**src/rtl/com_pkg.sv**
```systemverilog
// Shared definitions for the COM hub: register addresses, flag bit positions
// and the STATUS register layout.
package com_pkg;

    localparam logic [7:0] COM_ADDR_STATUS   = 8'h04;
    localparam logic [7:0] COM_ADDR_TXDATA   = 8'h05;
    localparam logic [7:0] COM_ADDR_LEDS     = 8'h06;
    localparam logic [7:0] COM_ADDR_SWITCHES = 8'h07;
    localparam logic [7:0] COM_ADDR_RXDATA   = 8'h08;
    localparam logic [7:0] COM_ADDR_IEN      = 8'h09;
    localparam logic [7:0] COM_ADDR_ISTAT    = 8'h0A;

    localparam int STAT_RX_NONEMPTY  = 0;
    localparam int STAT_IS_RECEIVING = 1;
    localparam int STAT_IS_TX        = 2;
    localparam int STAT_RX_FULL      = 3;
    localparam int STAT_RX_OVF       = 4;
    localparam int STAT_TX_OVF       = 5;

    localparam int ISTAT_RX_NONEMPTY = 0;
    localparam int ISTAT_RX_OVF      = 1;
    localparam int ISTAT_SW_CHANGE   = 2;

    typedef struct packed {
        logic [1:0] rsvd;
        logic       tx_ovf;
        logic       rx_ovf;
        logic       rx_full;
        logic       is_transmitting;
        logic       is_receiving;
        logic       rx_nonempty;
    } com_status_t;

endpackage

```
**src/rtl/com_rx_fifo.sv**
```systemverilog
// Single-clock FIFO with extra-MSB pointers; a pop on a full FIFO frees the
// slot for a push in the same cycle.
module com_rx_fifo #(
    parameter int WIDTH = 8,
    parameter int DEPTH = 8
) (
    input  logic             clk,
    input  logic             rst,
    input  logic             push,
    input  logic             pop,
    input  logic [WIDTH-1:0] din,
    output logic [WIDTH-1:0] head,
    output logic             full,
    output logic             empty
);

    localparam int AW = $clog2(DEPTH);
    localparam logic [AW:0] PTR_ONE = 1;

    logic [WIDTH-1:0] mem [DEPTH];
    logic [AW:0]      wptr;
    logic [AW:0]      rptr;
    logic             do_push;
    logic             do_pop;

    assign empty   = (wptr == rptr);
    assign full    = (wptr[AW] != rptr[AW]) && (wptr[AW-1:0] == rptr[AW-1:0]);
    assign do_pop  = pop && !empty;
    assign do_push = push && (!full || do_pop);
    assign head    = mem[rptr[AW-1:0]];

    always_ff @(posedge clk or posedge rst) begin
        if (rst) begin
            wptr <= '0;
            rptr <= '0;
        end else begin
            if (do_push) wptr <= wptr + PTR_ONE;
            if (do_pop)  rptr <= rptr + PTR_ONE;
        end
    end

    always_ff @(posedge clk) begin
        if (do_push) mem[wptr[AW-1:0]] <= din;
    end

endmodule

```
**src/rtl/uart.sv**
```systemverilog
// 8N1 UART; one bit lasts 4*CLOCK_DIVIDE clocks. RX samples at bit centres
// after a double-flop synchroniser on the line.
module uart #(
    parameter int CLOCK_DIVIDE = 1302
) (
    input  logic       clk,
    input  logic       rst,
    input  logic       rx,
    output logic       tx,
    input  logic       transmit,
    input  logic [7:0] tx_byte,
    output logic       received,
    output logic [7:0] rx_byte,
    output logic       is_receiving,
    output logic       is_transmitting
);

    localparam int CW = $clog2(4 * CLOCK_DIVIDE);
    localparam logic [CW-1:0] BIT_LAST  = CW'(4 * CLOCK_DIVIDE - 1);
    localparam logic [CW-1:0] HALF_LAST = CW'(2 * CLOCK_DIVIDE - 1);
    localparam logic [CW-1:0] CNT_ONE   = 1;

    typedef enum logic [1:0] {R_IDLE, R_START, R_DATA, R_STOP} rx_state_t;
    typedef enum logic {T_IDLE, T_SEND} tx_state_t;

    rx_state_t     rx_state, rx_state_n;
    logic [CW-1:0] rx_cnt, rx_cnt_n;
    logic [2:0]    rx_bits, rx_bits_n;
    logic [7:0]    rx_shift, rx_shift_n;
    logic [7:0]    rx_byte_n;
    logic          received_n;
    logic [1:0]    rx_sync;
    logic          rx_s;

    tx_state_t     tx_state, tx_state_n;
    logic [CW-1:0] tx_cnt, tx_cnt_n;
    logic [3:0]    tx_bits, tx_bits_n;
    logic [9:0]    tx_shift, tx_shift_n;

    assign rx_s            = rx_sync[1];
    assign is_receiving    = (rx_state != R_IDLE);
    assign is_transmitting = (tx_state == T_SEND);
    assign tx              = tx_shift[0];

    always_ff @(posedge clk or posedge rst) begin
        if (rst) begin
            rx_sync  <= 2'b11;
            rx_state <= R_IDLE;
            rx_cnt   <= '0;
            rx_bits  <= '0;
            rx_shift <= '0;
            rx_byte  <= '0;
            received <= 1'b0;
            tx_state <= T_IDLE;
            tx_cnt   <= '0;
            tx_bits  <= '0;
            tx_shift <= '1;
        end else begin
            rx_sync  <= {rx_sync[0], rx};
            rx_state <= rx_state_n;
            rx_cnt   <= rx_cnt_n;
            rx_bits  <= rx_bits_n;
            rx_shift <= rx_shift_n;
            rx_byte  <= rx_byte_n;
            received <= received_n;
            tx_state <= tx_state_n;
            tx_cnt   <= tx_cnt_n;
            tx_bits  <= tx_bits_n;
            tx_shift <= tx_shift_n;
        end
    end

    always_comb begin
        rx_state_n = rx_state;
        rx_cnt_n   = rx_cnt;
        rx_bits_n  = rx_bits;
        rx_shift_n = rx_shift;
        rx_byte_n  = rx_byte;
        received_n = 1'b0;
        case (rx_state)
            R_IDLE: begin
                if (!rx_s) begin
                    rx_state_n = R_START;
                    rx_cnt_n   = HALF_LAST;
                end
            end
            R_START: begin
                if (rx_cnt == '0) begin
                    // A start bit that is high again at its centre was a glitch.
                    if (!rx_s) begin
                        rx_state_n = R_DATA;
                        rx_cnt_n   = BIT_LAST;
                        rx_bits_n  = '0;
                    end else begin
                        rx_state_n = R_IDLE;
                    end
                end else begin
                    rx_cnt_n = rx_cnt - CNT_ONE;
                end
            end
            R_DATA: begin
                if (rx_cnt == '0) begin
                    rx_shift_n = {rx_s, rx_shift[7:1]};
                    rx_cnt_n   = BIT_LAST;
                    rx_bits_n  = rx_bits + 3'd1;
                    if (rx_bits == 3'd7) rx_state_n = R_STOP;
                end else begin
                    rx_cnt_n = rx_cnt - CNT_ONE;
                end
            end
            default: begin
                if (rx_cnt == '0) begin
                    rx_state_n = R_IDLE;
                    if (rx_s) begin
                        received_n = 1'b1;
                        rx_byte_n  = rx_shift;
                    end
                end else begin
                    rx_cnt_n = rx_cnt - CNT_ONE;
                end
            end
        endcase
    end

    always_comb begin
        tx_state_n = tx_state;
        tx_cnt_n   = tx_cnt;
        tx_bits_n  = tx_bits;
        tx_shift_n = tx_shift;
        case (tx_state)
            T_IDLE: begin
                if (transmit) begin
                    tx_state_n = T_SEND;
                    tx_shift_n = {1'b1, tx_byte, 1'b0};
                    tx_cnt_n   = BIT_LAST;
                    tx_bits_n  = '0;
                end
            end
            default: begin
                if (tx_cnt == '0) begin
                    tx_shift_n = {1'b1, tx_shift[9:1]};
                    tx_cnt_n   = BIT_LAST;
                    tx_bits_n  = tx_bits + 4'd1;
                    if (tx_bits == 4'd9) tx_state_n = T_IDLE;
                end else begin
                    tx_cnt_n = tx_cnt - CNT_ONE;
                end
            end
        endcase
    end

endmodule

```
**src/rtl/com_hub.sv**
```systemverilog
// Memory-mapped COM hub: LEDs, synchronised switches, UART with RX FIFO and a
// maskable level interrupt. Optional RX->TX echo is enabled by COM_LOOPBACK_EN.
module com_hub import com_pkg::*; #(
    parameter int CLOCK_DIVIDE = 1302,
    parameter int RX_DEPTH     = 8,
    parameter int LED_W        = 8,
    parameter int SW_W         = 4
) (
    input  logic             clk,
    input  logic             rst,
    input  logic [7:0]       addr,
    input  logic [7:0]       wr_data,
    input  logic             wr_en,
    input  logic             rd_en,
    output logic [7:0]       rd_data,
    output logic             interrupt,
    output logic [LED_W-1:0] leds,
    input  logic [SW_W-1:0]  switches,
    output logic             uart_tx,
    input  logic             uart_rx
);

    logic       uart_received;
    logic [7:0] uart_rx_byte;
    logic       is_receiving;
    logic       is_transmitting;
    logic       transmit;
    logic [7:0] tx_byte;
    logic       echo;

    logic [7:0] fifo_head;
    logic       fifo_full;
    logic       fifo_empty;

    logic       wr_status, wr_tx, wr_leds, wr_ien, wr_istat, rd_rx;
    logic       tx_ovf, rx_ovf, sw_change;
    logic       tx_ovf_set, rx_ovf_set;
    logic [2:0] ien;
    logic [2:0] istat;

    logic [SW_W-1:0] sw_meta, sw_sync, sw_prev;
    logic [7:0]      sw_ext, leds_ext, rd_mux;
    com_status_t     status;

    assign wr_status = wr_en && (addr == COM_ADDR_STATUS);
    assign wr_tx     = wr_en && (addr == COM_ADDR_TXDATA);
    assign wr_leds   = wr_en && (addr == COM_ADDR_LEDS);
    assign wr_ien    = wr_en && (addr == COM_ADDR_IEN);
    assign wr_istat  = wr_en && (addr == COM_ADDR_ISTAT);
    assign rd_rx     = rd_en && (addr == COM_ADDR_RXDATA);

    uart #(.CLOCK_DIVIDE(CLOCK_DIVIDE)) u_uart (
        .clk             (clk),
        .rst             (rst),
        .rx              (uart_rx),
        .tx              (uart_tx),
        .transmit        (transmit),
        .tx_byte         (tx_byte),
        .received        (uart_received),
        .rx_byte         (uart_rx_byte),
        .is_receiving    (is_receiving),
        .is_transmitting (is_transmitting)
    );

    com_rx_fifo #(.WIDTH(8), .DEPTH(RX_DEPTH)) u_rx_fifo (
        .clk   (clk),
        .rst   (rst),
        .push  (uart_received),
        .pop   (rd_rx),
        .din   (uart_rx_byte),
        .head  (fifo_head),
        .full  (fifo_full),
        .empty (fifo_empty)
    );

    // Echo owns the transmitter for the cycle it fires; a host byte then loses.
    always_comb begin
        echo     = 1'b0;
        transmit = 1'b0;
        tx_byte  = wr_data;
`ifdef COM_LOOPBACK_EN
        echo = uart_received && !is_transmitting;
`endif
        if (echo) begin
            transmit = 1'b1;
            tx_byte  = uart_rx_byte;
        end else if (wr_tx && !is_transmitting) begin
            transmit = 1'b1;
        end
    end

    assign tx_ovf_set = wr_tx && (is_transmitting || echo);
    // A full FIFO only loses the byte if no pop frees a slot this cycle.
    assign rx_ovf_set = uart_received && fifo_full && !rd_rx;

    assign istat = {sw_change, rx_ovf, !fifo_empty};

    always_comb begin
        status                 = '0;
        status.rx_nonempty     = !fifo_empty;
        status.is_receiving    = is_receiving;
        status.is_transmitting = is_transmitting;
        status.rx_full         = fifo_full;
        status.rx_ovf          = rx_ovf;
        status.tx_ovf          = tx_ovf;
    end

    always_comb begin
        sw_ext                = '0;
        sw_ext[SW_W-1:0]      = sw_sync;
        leds_ext              = '0;
        leds_ext[LED_W-1:0]   = leds;
    end

    always_comb begin
        rd_mux = 8'h00;
        case (addr)
            COM_ADDR_STATUS:   rd_mux = status;
            COM_ADDR_LEDS:     rd_mux = leds_ext;
            COM_ADDR_SWITCHES: rd_mux = sw_ext;
            COM_ADDR_RXDATA:   rd_mux = fifo_empty ? 8'h00 : fifo_head;
            COM_ADDR_IEN:      rd_mux = {5'b00000, ien};
            COM_ADDR_ISTAT:    rd_mux = {5'b00000, istat};
            default:           rd_mux = 8'h00;
        endcase
    end

    always_ff @(posedge clk or posedge rst) begin
        if (rst) begin
            rd_data   <= 8'h00;
            interrupt <= 1'b0;
            leds      <= '0;
            ien       <= '0;
            tx_ovf    <= 1'b0;
            rx_ovf    <= 1'b0;
            sw_change <= 1'b0;
            sw_meta   <= '0;
            sw_sync   <= '0;
            sw_prev   <= '0;
        end else begin
            if (rd_en)   rd_data <= rd_mux;
            if (wr_leds) leds    <= wr_data[LED_W-1:0];
            if (wr_ien)  ien     <= wr_data[2:0];

            sw_meta <= switches;
            sw_sync <= sw_meta;
            sw_prev <= sw_sync;

            if (tx_ovf_set)
                tx_ovf <= 1'b1;
            else if (wr_status && wr_data[STAT_TX_OVF])
                tx_ovf <= 1'b0;

            if (rx_ovf_set)
                rx_ovf <= 1'b1;
            else if ((wr_status && wr_data[STAT_RX_OVF]) ||
                     (wr_istat && wr_data[ISTAT_RX_OVF]))
                rx_ovf <= 1'b0;

            if (sw_sync != sw_prev)
                sw_change <= 1'b1;
            else if (wr_istat && wr_data[ISTAT_SW_CHANGE])
                sw_change <= 1'b0;

            interrupt <= |(istat & ien);
        end
    end

endmodule

```
**config.mk**
```make
export PLATFORM = asap7
export DESIGN_NAME = com_hub
export DESIGN_NICKNAME = d
export VERILOG_FILES = /design/src/rtl/com_pkg.sv /design/src/rtl/com_rx_fifo.sv /design/src/rtl/uart.sv /design/src/rtl/com_hub.sv
export SDC_FILE = /design/constraint.sdc
export NUM_CORES = 1
export LEC_CHECK = 0
export BUFFER_PORTS_ARGS = -buffer_cell BUFx3_ASAP7_75t_R
export CORE_UTILIZATION = 62
export CORNER = BC
export DETAILED_ROUTE_END_ITERATION = 8
export PLACE_DENSITY = 0.87
export SYNTH_ARGS = -nofsm -noshare
export SYNTH_HDL_FRONTEND = slang
export SYNTH_SLANG_ARGS = --single-unit
```
**constraint.sdc**
```tcl
# times in ps, capacitances in fF
create_clock -name clk -period 475 [get_ports clk]
set_input_delay 95 -clock clk [delete_from_list [all_inputs] [get_ports clk]]
set_output_delay 95 -clock clk [all_outputs]
set_load 10 [all_outputs]
```
==> flow_summary_export.csv <==
group,metric,value,unit
cts,cts_tree,"built",
setup_path,crit_fanout,26,
route,drt_iter0_drc,303,
cts,clk_path_buf_depth,2,
cts,postCtsSetupBuffers,0,
pwr,power.total,1.26,mW
setup_path,reg2regPathDepth,4,
setup_path,crit_type,"flip-flop to flip-flop",
route,wl_m2,861,um
yosys,synth_area_leader_cell,"DFFASRHQNx1",
global_route,grt_pass1_wl,3710,um
place,dpl-instance-area,137,um2
finish,drive_above_1_share,30.1,%
pwr,swShare,29.5,%
pwr,p_switching,0.373,mW
sta,clock-skew-final,4.77,ps
yosys,ys_seq_area_share,45.8,%
finish,nets,1052,
sta,setup-tns-final,0,ps
yosys,syn_area,129,um2
cts,insertion_delay,64,ps
route,drt_pass1_iterations,4,
sta,fin_hold_ws,27.8,ps
global_route,grt_use_m4,2.47,%
pwr,power_frac_comb,15.2,%
hold_path,min_path_type,"input port to flip-flop",
setup_path,worst_r2r_startpoint,"u_uart.is_transmitting",
pwr,peakVddDrop,3.16,mV
floorplanning,core_area,206,um2
setup_path,slowest_stage,"INVx1",
place,dp_worst_setup_slack,162,ps
finish,utilization,69.5,%
route,wl_per_cell,2.03,um
floorplanning,start_util,62.9,%
route,wl_m3,1180,um
pwr,intPower,0.892,mW
pwr,p_clk_share,40.7,%
global_route,grt-ovfl-total,0,
sta,rsz0062_at_grt,"no",
finish,antenna_cells,0,
global_route,grt_use_total,10.6,%
global_route,grtUsagem2,25.1,%
route,drc,0,
sta,final_hold_viol_count,0,
setup_path,reg2reg_slack,176,ps
floorplanning,ios,43,
sta,fin_crit,299,ps
yosys,synth_top_area_share,31.4,%
job,cap_violations,0,
setup_path,crit_path_start,"u_uart.is_transmitting",
cts,hold_buffers,0,
route,dr_total_vias,8620,
setup_path,critPathLaunchType,"flip-flop",
yosys,synth_cell_types,41,
route,drt-total-wl,2320,um
setup_path,end_kind,"flip-flop",
global_route,grt-busiest-layer,"M2",
cts,clk_pin_slew_worst_paths,15,ps
cts,cts_made_buffers,17,
place,detailed_place_hpwl,1630,um
sta,finalSetupViolCount,0,
finish,stdcell_count,1146,
setup_path,r2r_end,"u_uart.tx_bits[2]",
setup_path,max_stage_delay,106,ps
yosys,synth_area_leaders,"DFFASRHQNx1 31%, DFFHQNx1 14%, AOI21x1 6.7%, NAND2x1 5.7%, AND2x2 5.2%",
pwr,leakage,84.6,nW
finish,design_area,143,um2
global_route,grt_pass1_vias,7711,
global_route,grt_max_degree,68,
place,place_congestion,0.572,
cts,htree_levels,4,
yosys,syn_avg_cell_area,0.143,um2
floorplanning,die_w,16.4,um
cts,post_cts_resized,0,
place,io_buffers,42,
cts,cts.sinks,171,
setup_path,path_cells,"INVx1 -> AND4x1 -> AO32x1 -> AO21x1",
outcome,status,"complete, no violations",
setup_path,worstPathArrival,350,ps
pwr,power_frac_seq,44.0,%
yosys,ys_warn_count,1,
floorplanning,fp.dieH,16.4,um
setup_path,required,526,ps
route,antenna_left,0,
route,wl_m4,228,um
yosys,synth-seq-cells,171,
hold_path,hold_start,"switches[1]",
cts,root_buffer,"BUFx4",
setup_path,endpoint,"u_uart.tx_bits[2]",
finish,areaGrowthSynthToFinish,10.5,%
pwr,p_per_area,8850,mW/mm2
setup_path,path_depth,4,
setup_path,cp_top_family,"buffers and inverters",
sta,fin_crit_sh,62.9,%
sta,worstMarginPinSlew,227,ps
sta,fmax,3.35,GHz
route,avgViaCountPerCell,7.52,
sta,relSlewSlack,29.1,%
yosys,postSynthCellCount,907,
floorplanning,die_area,270,um2
global_route,use_m3,21.9,%
place,placedCellCount,1114,
sta,slew_violations,0,
setup_path,cp_num_buf_inv,1,
sta,timing.final.ws_setup,176,ps
floorplanning,fp-row-count,53,
==> worst register-to-register path, stage by stage (launching register included) <==
cell and delay, ps:
DFFASRHQNx1 86, INVx1 112, AND4x1 52, AO32x1 22, AO21x1 13
==> cells in the final DEF, fill, tap and decap left out, drive strengths merged <==
cell | synthesis | routed
XNOR2 | 13 | 13
OR5 | 11 | 11
AOI22 | 2 | 2
OAI21 | 9 | 9
DFFASRHQN | 107 | 107
BUF | 50 | 66
AND2 | 77 | 77
INV | 113 | 122
OA21 | 46 | 46
NOR2 | 19 | 19
OA222 | 3 | 3
AO211 | 1 | 1
AND3 | 28 | 28
CKINVDC | 0 | 2
NAND2 | 86 | 86
NAND3 | 2 | 2
OA211 | 47 | 47
AO221 | 4 | 4
OAI22 | 9 | 9
AO32 | 4 | 4
DFFHQN | 64 | 64
OR3 | 31 | 31
AND5 | 8 | 8
AO22 | 8 | 8
NOR3 | 2 | 2
OA22 | 13 | 13
TIEHI | 1 | 107
AOI221 | 1 | 1
XOR2 | 11 | 11
OR2 | 10 | 10
AND4 | 11 | 11
AOI21 | 74 | 74
AO21 | 31 | 31
OR4 | 11 | 11
==> metal layers <==
| layer | vias up | part of all wire [%] |
|---|---|---|
| M7 | - | 0 |
| M6 | 0 | 0 |
| M5 | 0 | 2.4 |
| M4 | 51 | 9.8 |
| M3 | 543 | 51 |
| M2 | 4803 | 37 |
| M1 | 3223 | - |
==> power groups by stage <==
stage / Sequential [mW] / Combinational, mW / Clock, mW
2_1_floorplan: 0.562 / 0.171 / 0
5_1_grt: 0.558 / 0.200 / 0.532
3_5_place_dp: 0.568 / 0.191 / 0
3_3_place_gp: 0.568 / 0.188 / 0
4_1_cts: 0.556 / 0.191 / 0.517
6_report: 0.557 / 0.193 / 0.515
==> synthesized netlist by cell type (all sizes together) <==
cell	number
AO221	4
AND2	77
OAI21	9
OA211	47
AND4	11
XNOR2	13
OA222	3
OR2	10
AND3	28
NOR3	2
OA22	13
AO22	8
OR4	11
AOI221	1
AND5	8
OA21	46
XOR2	11
AO211	1
DFFASRHQN	107
NAND2	86
AOI22	2
TIEHI	1
AO32	4
INV	113
OR5	11
BUF	50
OAI22	9
DFFHQN	64
OR3	31
NOR2	19
NAND3	2
AO21	31
AOI21	74
==> layout make-up <==
cell class                 instances  area (um2)
tap                              106        3.09
clock buffer                      21        4.51
fill                             956        62.6
sequential                       171        59.2
multi-input combinational        572        60.9
inverter                         113        4.96
timing repair buffer              45        3.99
tie                              107        4.68
clock inverter                    11        1.56
==> sequential cells by signal, indices dropped and copies added, names as in the netlist, 2 cells and up <==
register / flops
ien: 3
leds: 8
rd_data: 8
sw_meta: 4
sw_prev: 4
sw_sync: 4
u_rx_fifo.mem: 64
u_rx_fifo.rptr: 4
u_rx_fifo.wptr: 4
u_uart.rx_bits: 3
u_uart.rx_byte: 8
u_uart.rx_cnt: 13
u_uart.rx_shift: 8
u_uart.rx_state: 2
u_uart.rx_sync: 2
u_uart.tx_bits: 4
u_uart.tx_cnt: 13
u_uart.tx_shift: 9
==> cells by family after synthesis <==
| kind of cell | synth area share, % |
|---|---|
| and+or+nand+nor | 21.6 |
| AOI/OAI and AO/OA | 22.5 |
| DFF | 45.8 |
| buffers and inverters | 7.07 |
| xor gates and xnor gates | 2.98 |
| other | 0.0338 |
==> worst min-delay path by stage <==
stage                              endpoint  slack, ps  cells after the start
final                            sw_meta[1]         28                      1
after global routing      u_uart.rx_sync[0]         25                      1
after CTS                 u_uart.rx_sync[0]         27                      1
after detailed placement         sw_sync[2]         31                      1
after global placement    u_uart.rx_sync[1]         31                      1
after floorplan                  sw_sync[0]         31                      1
No activity file was read; power rests on OpenSTA's default activity.
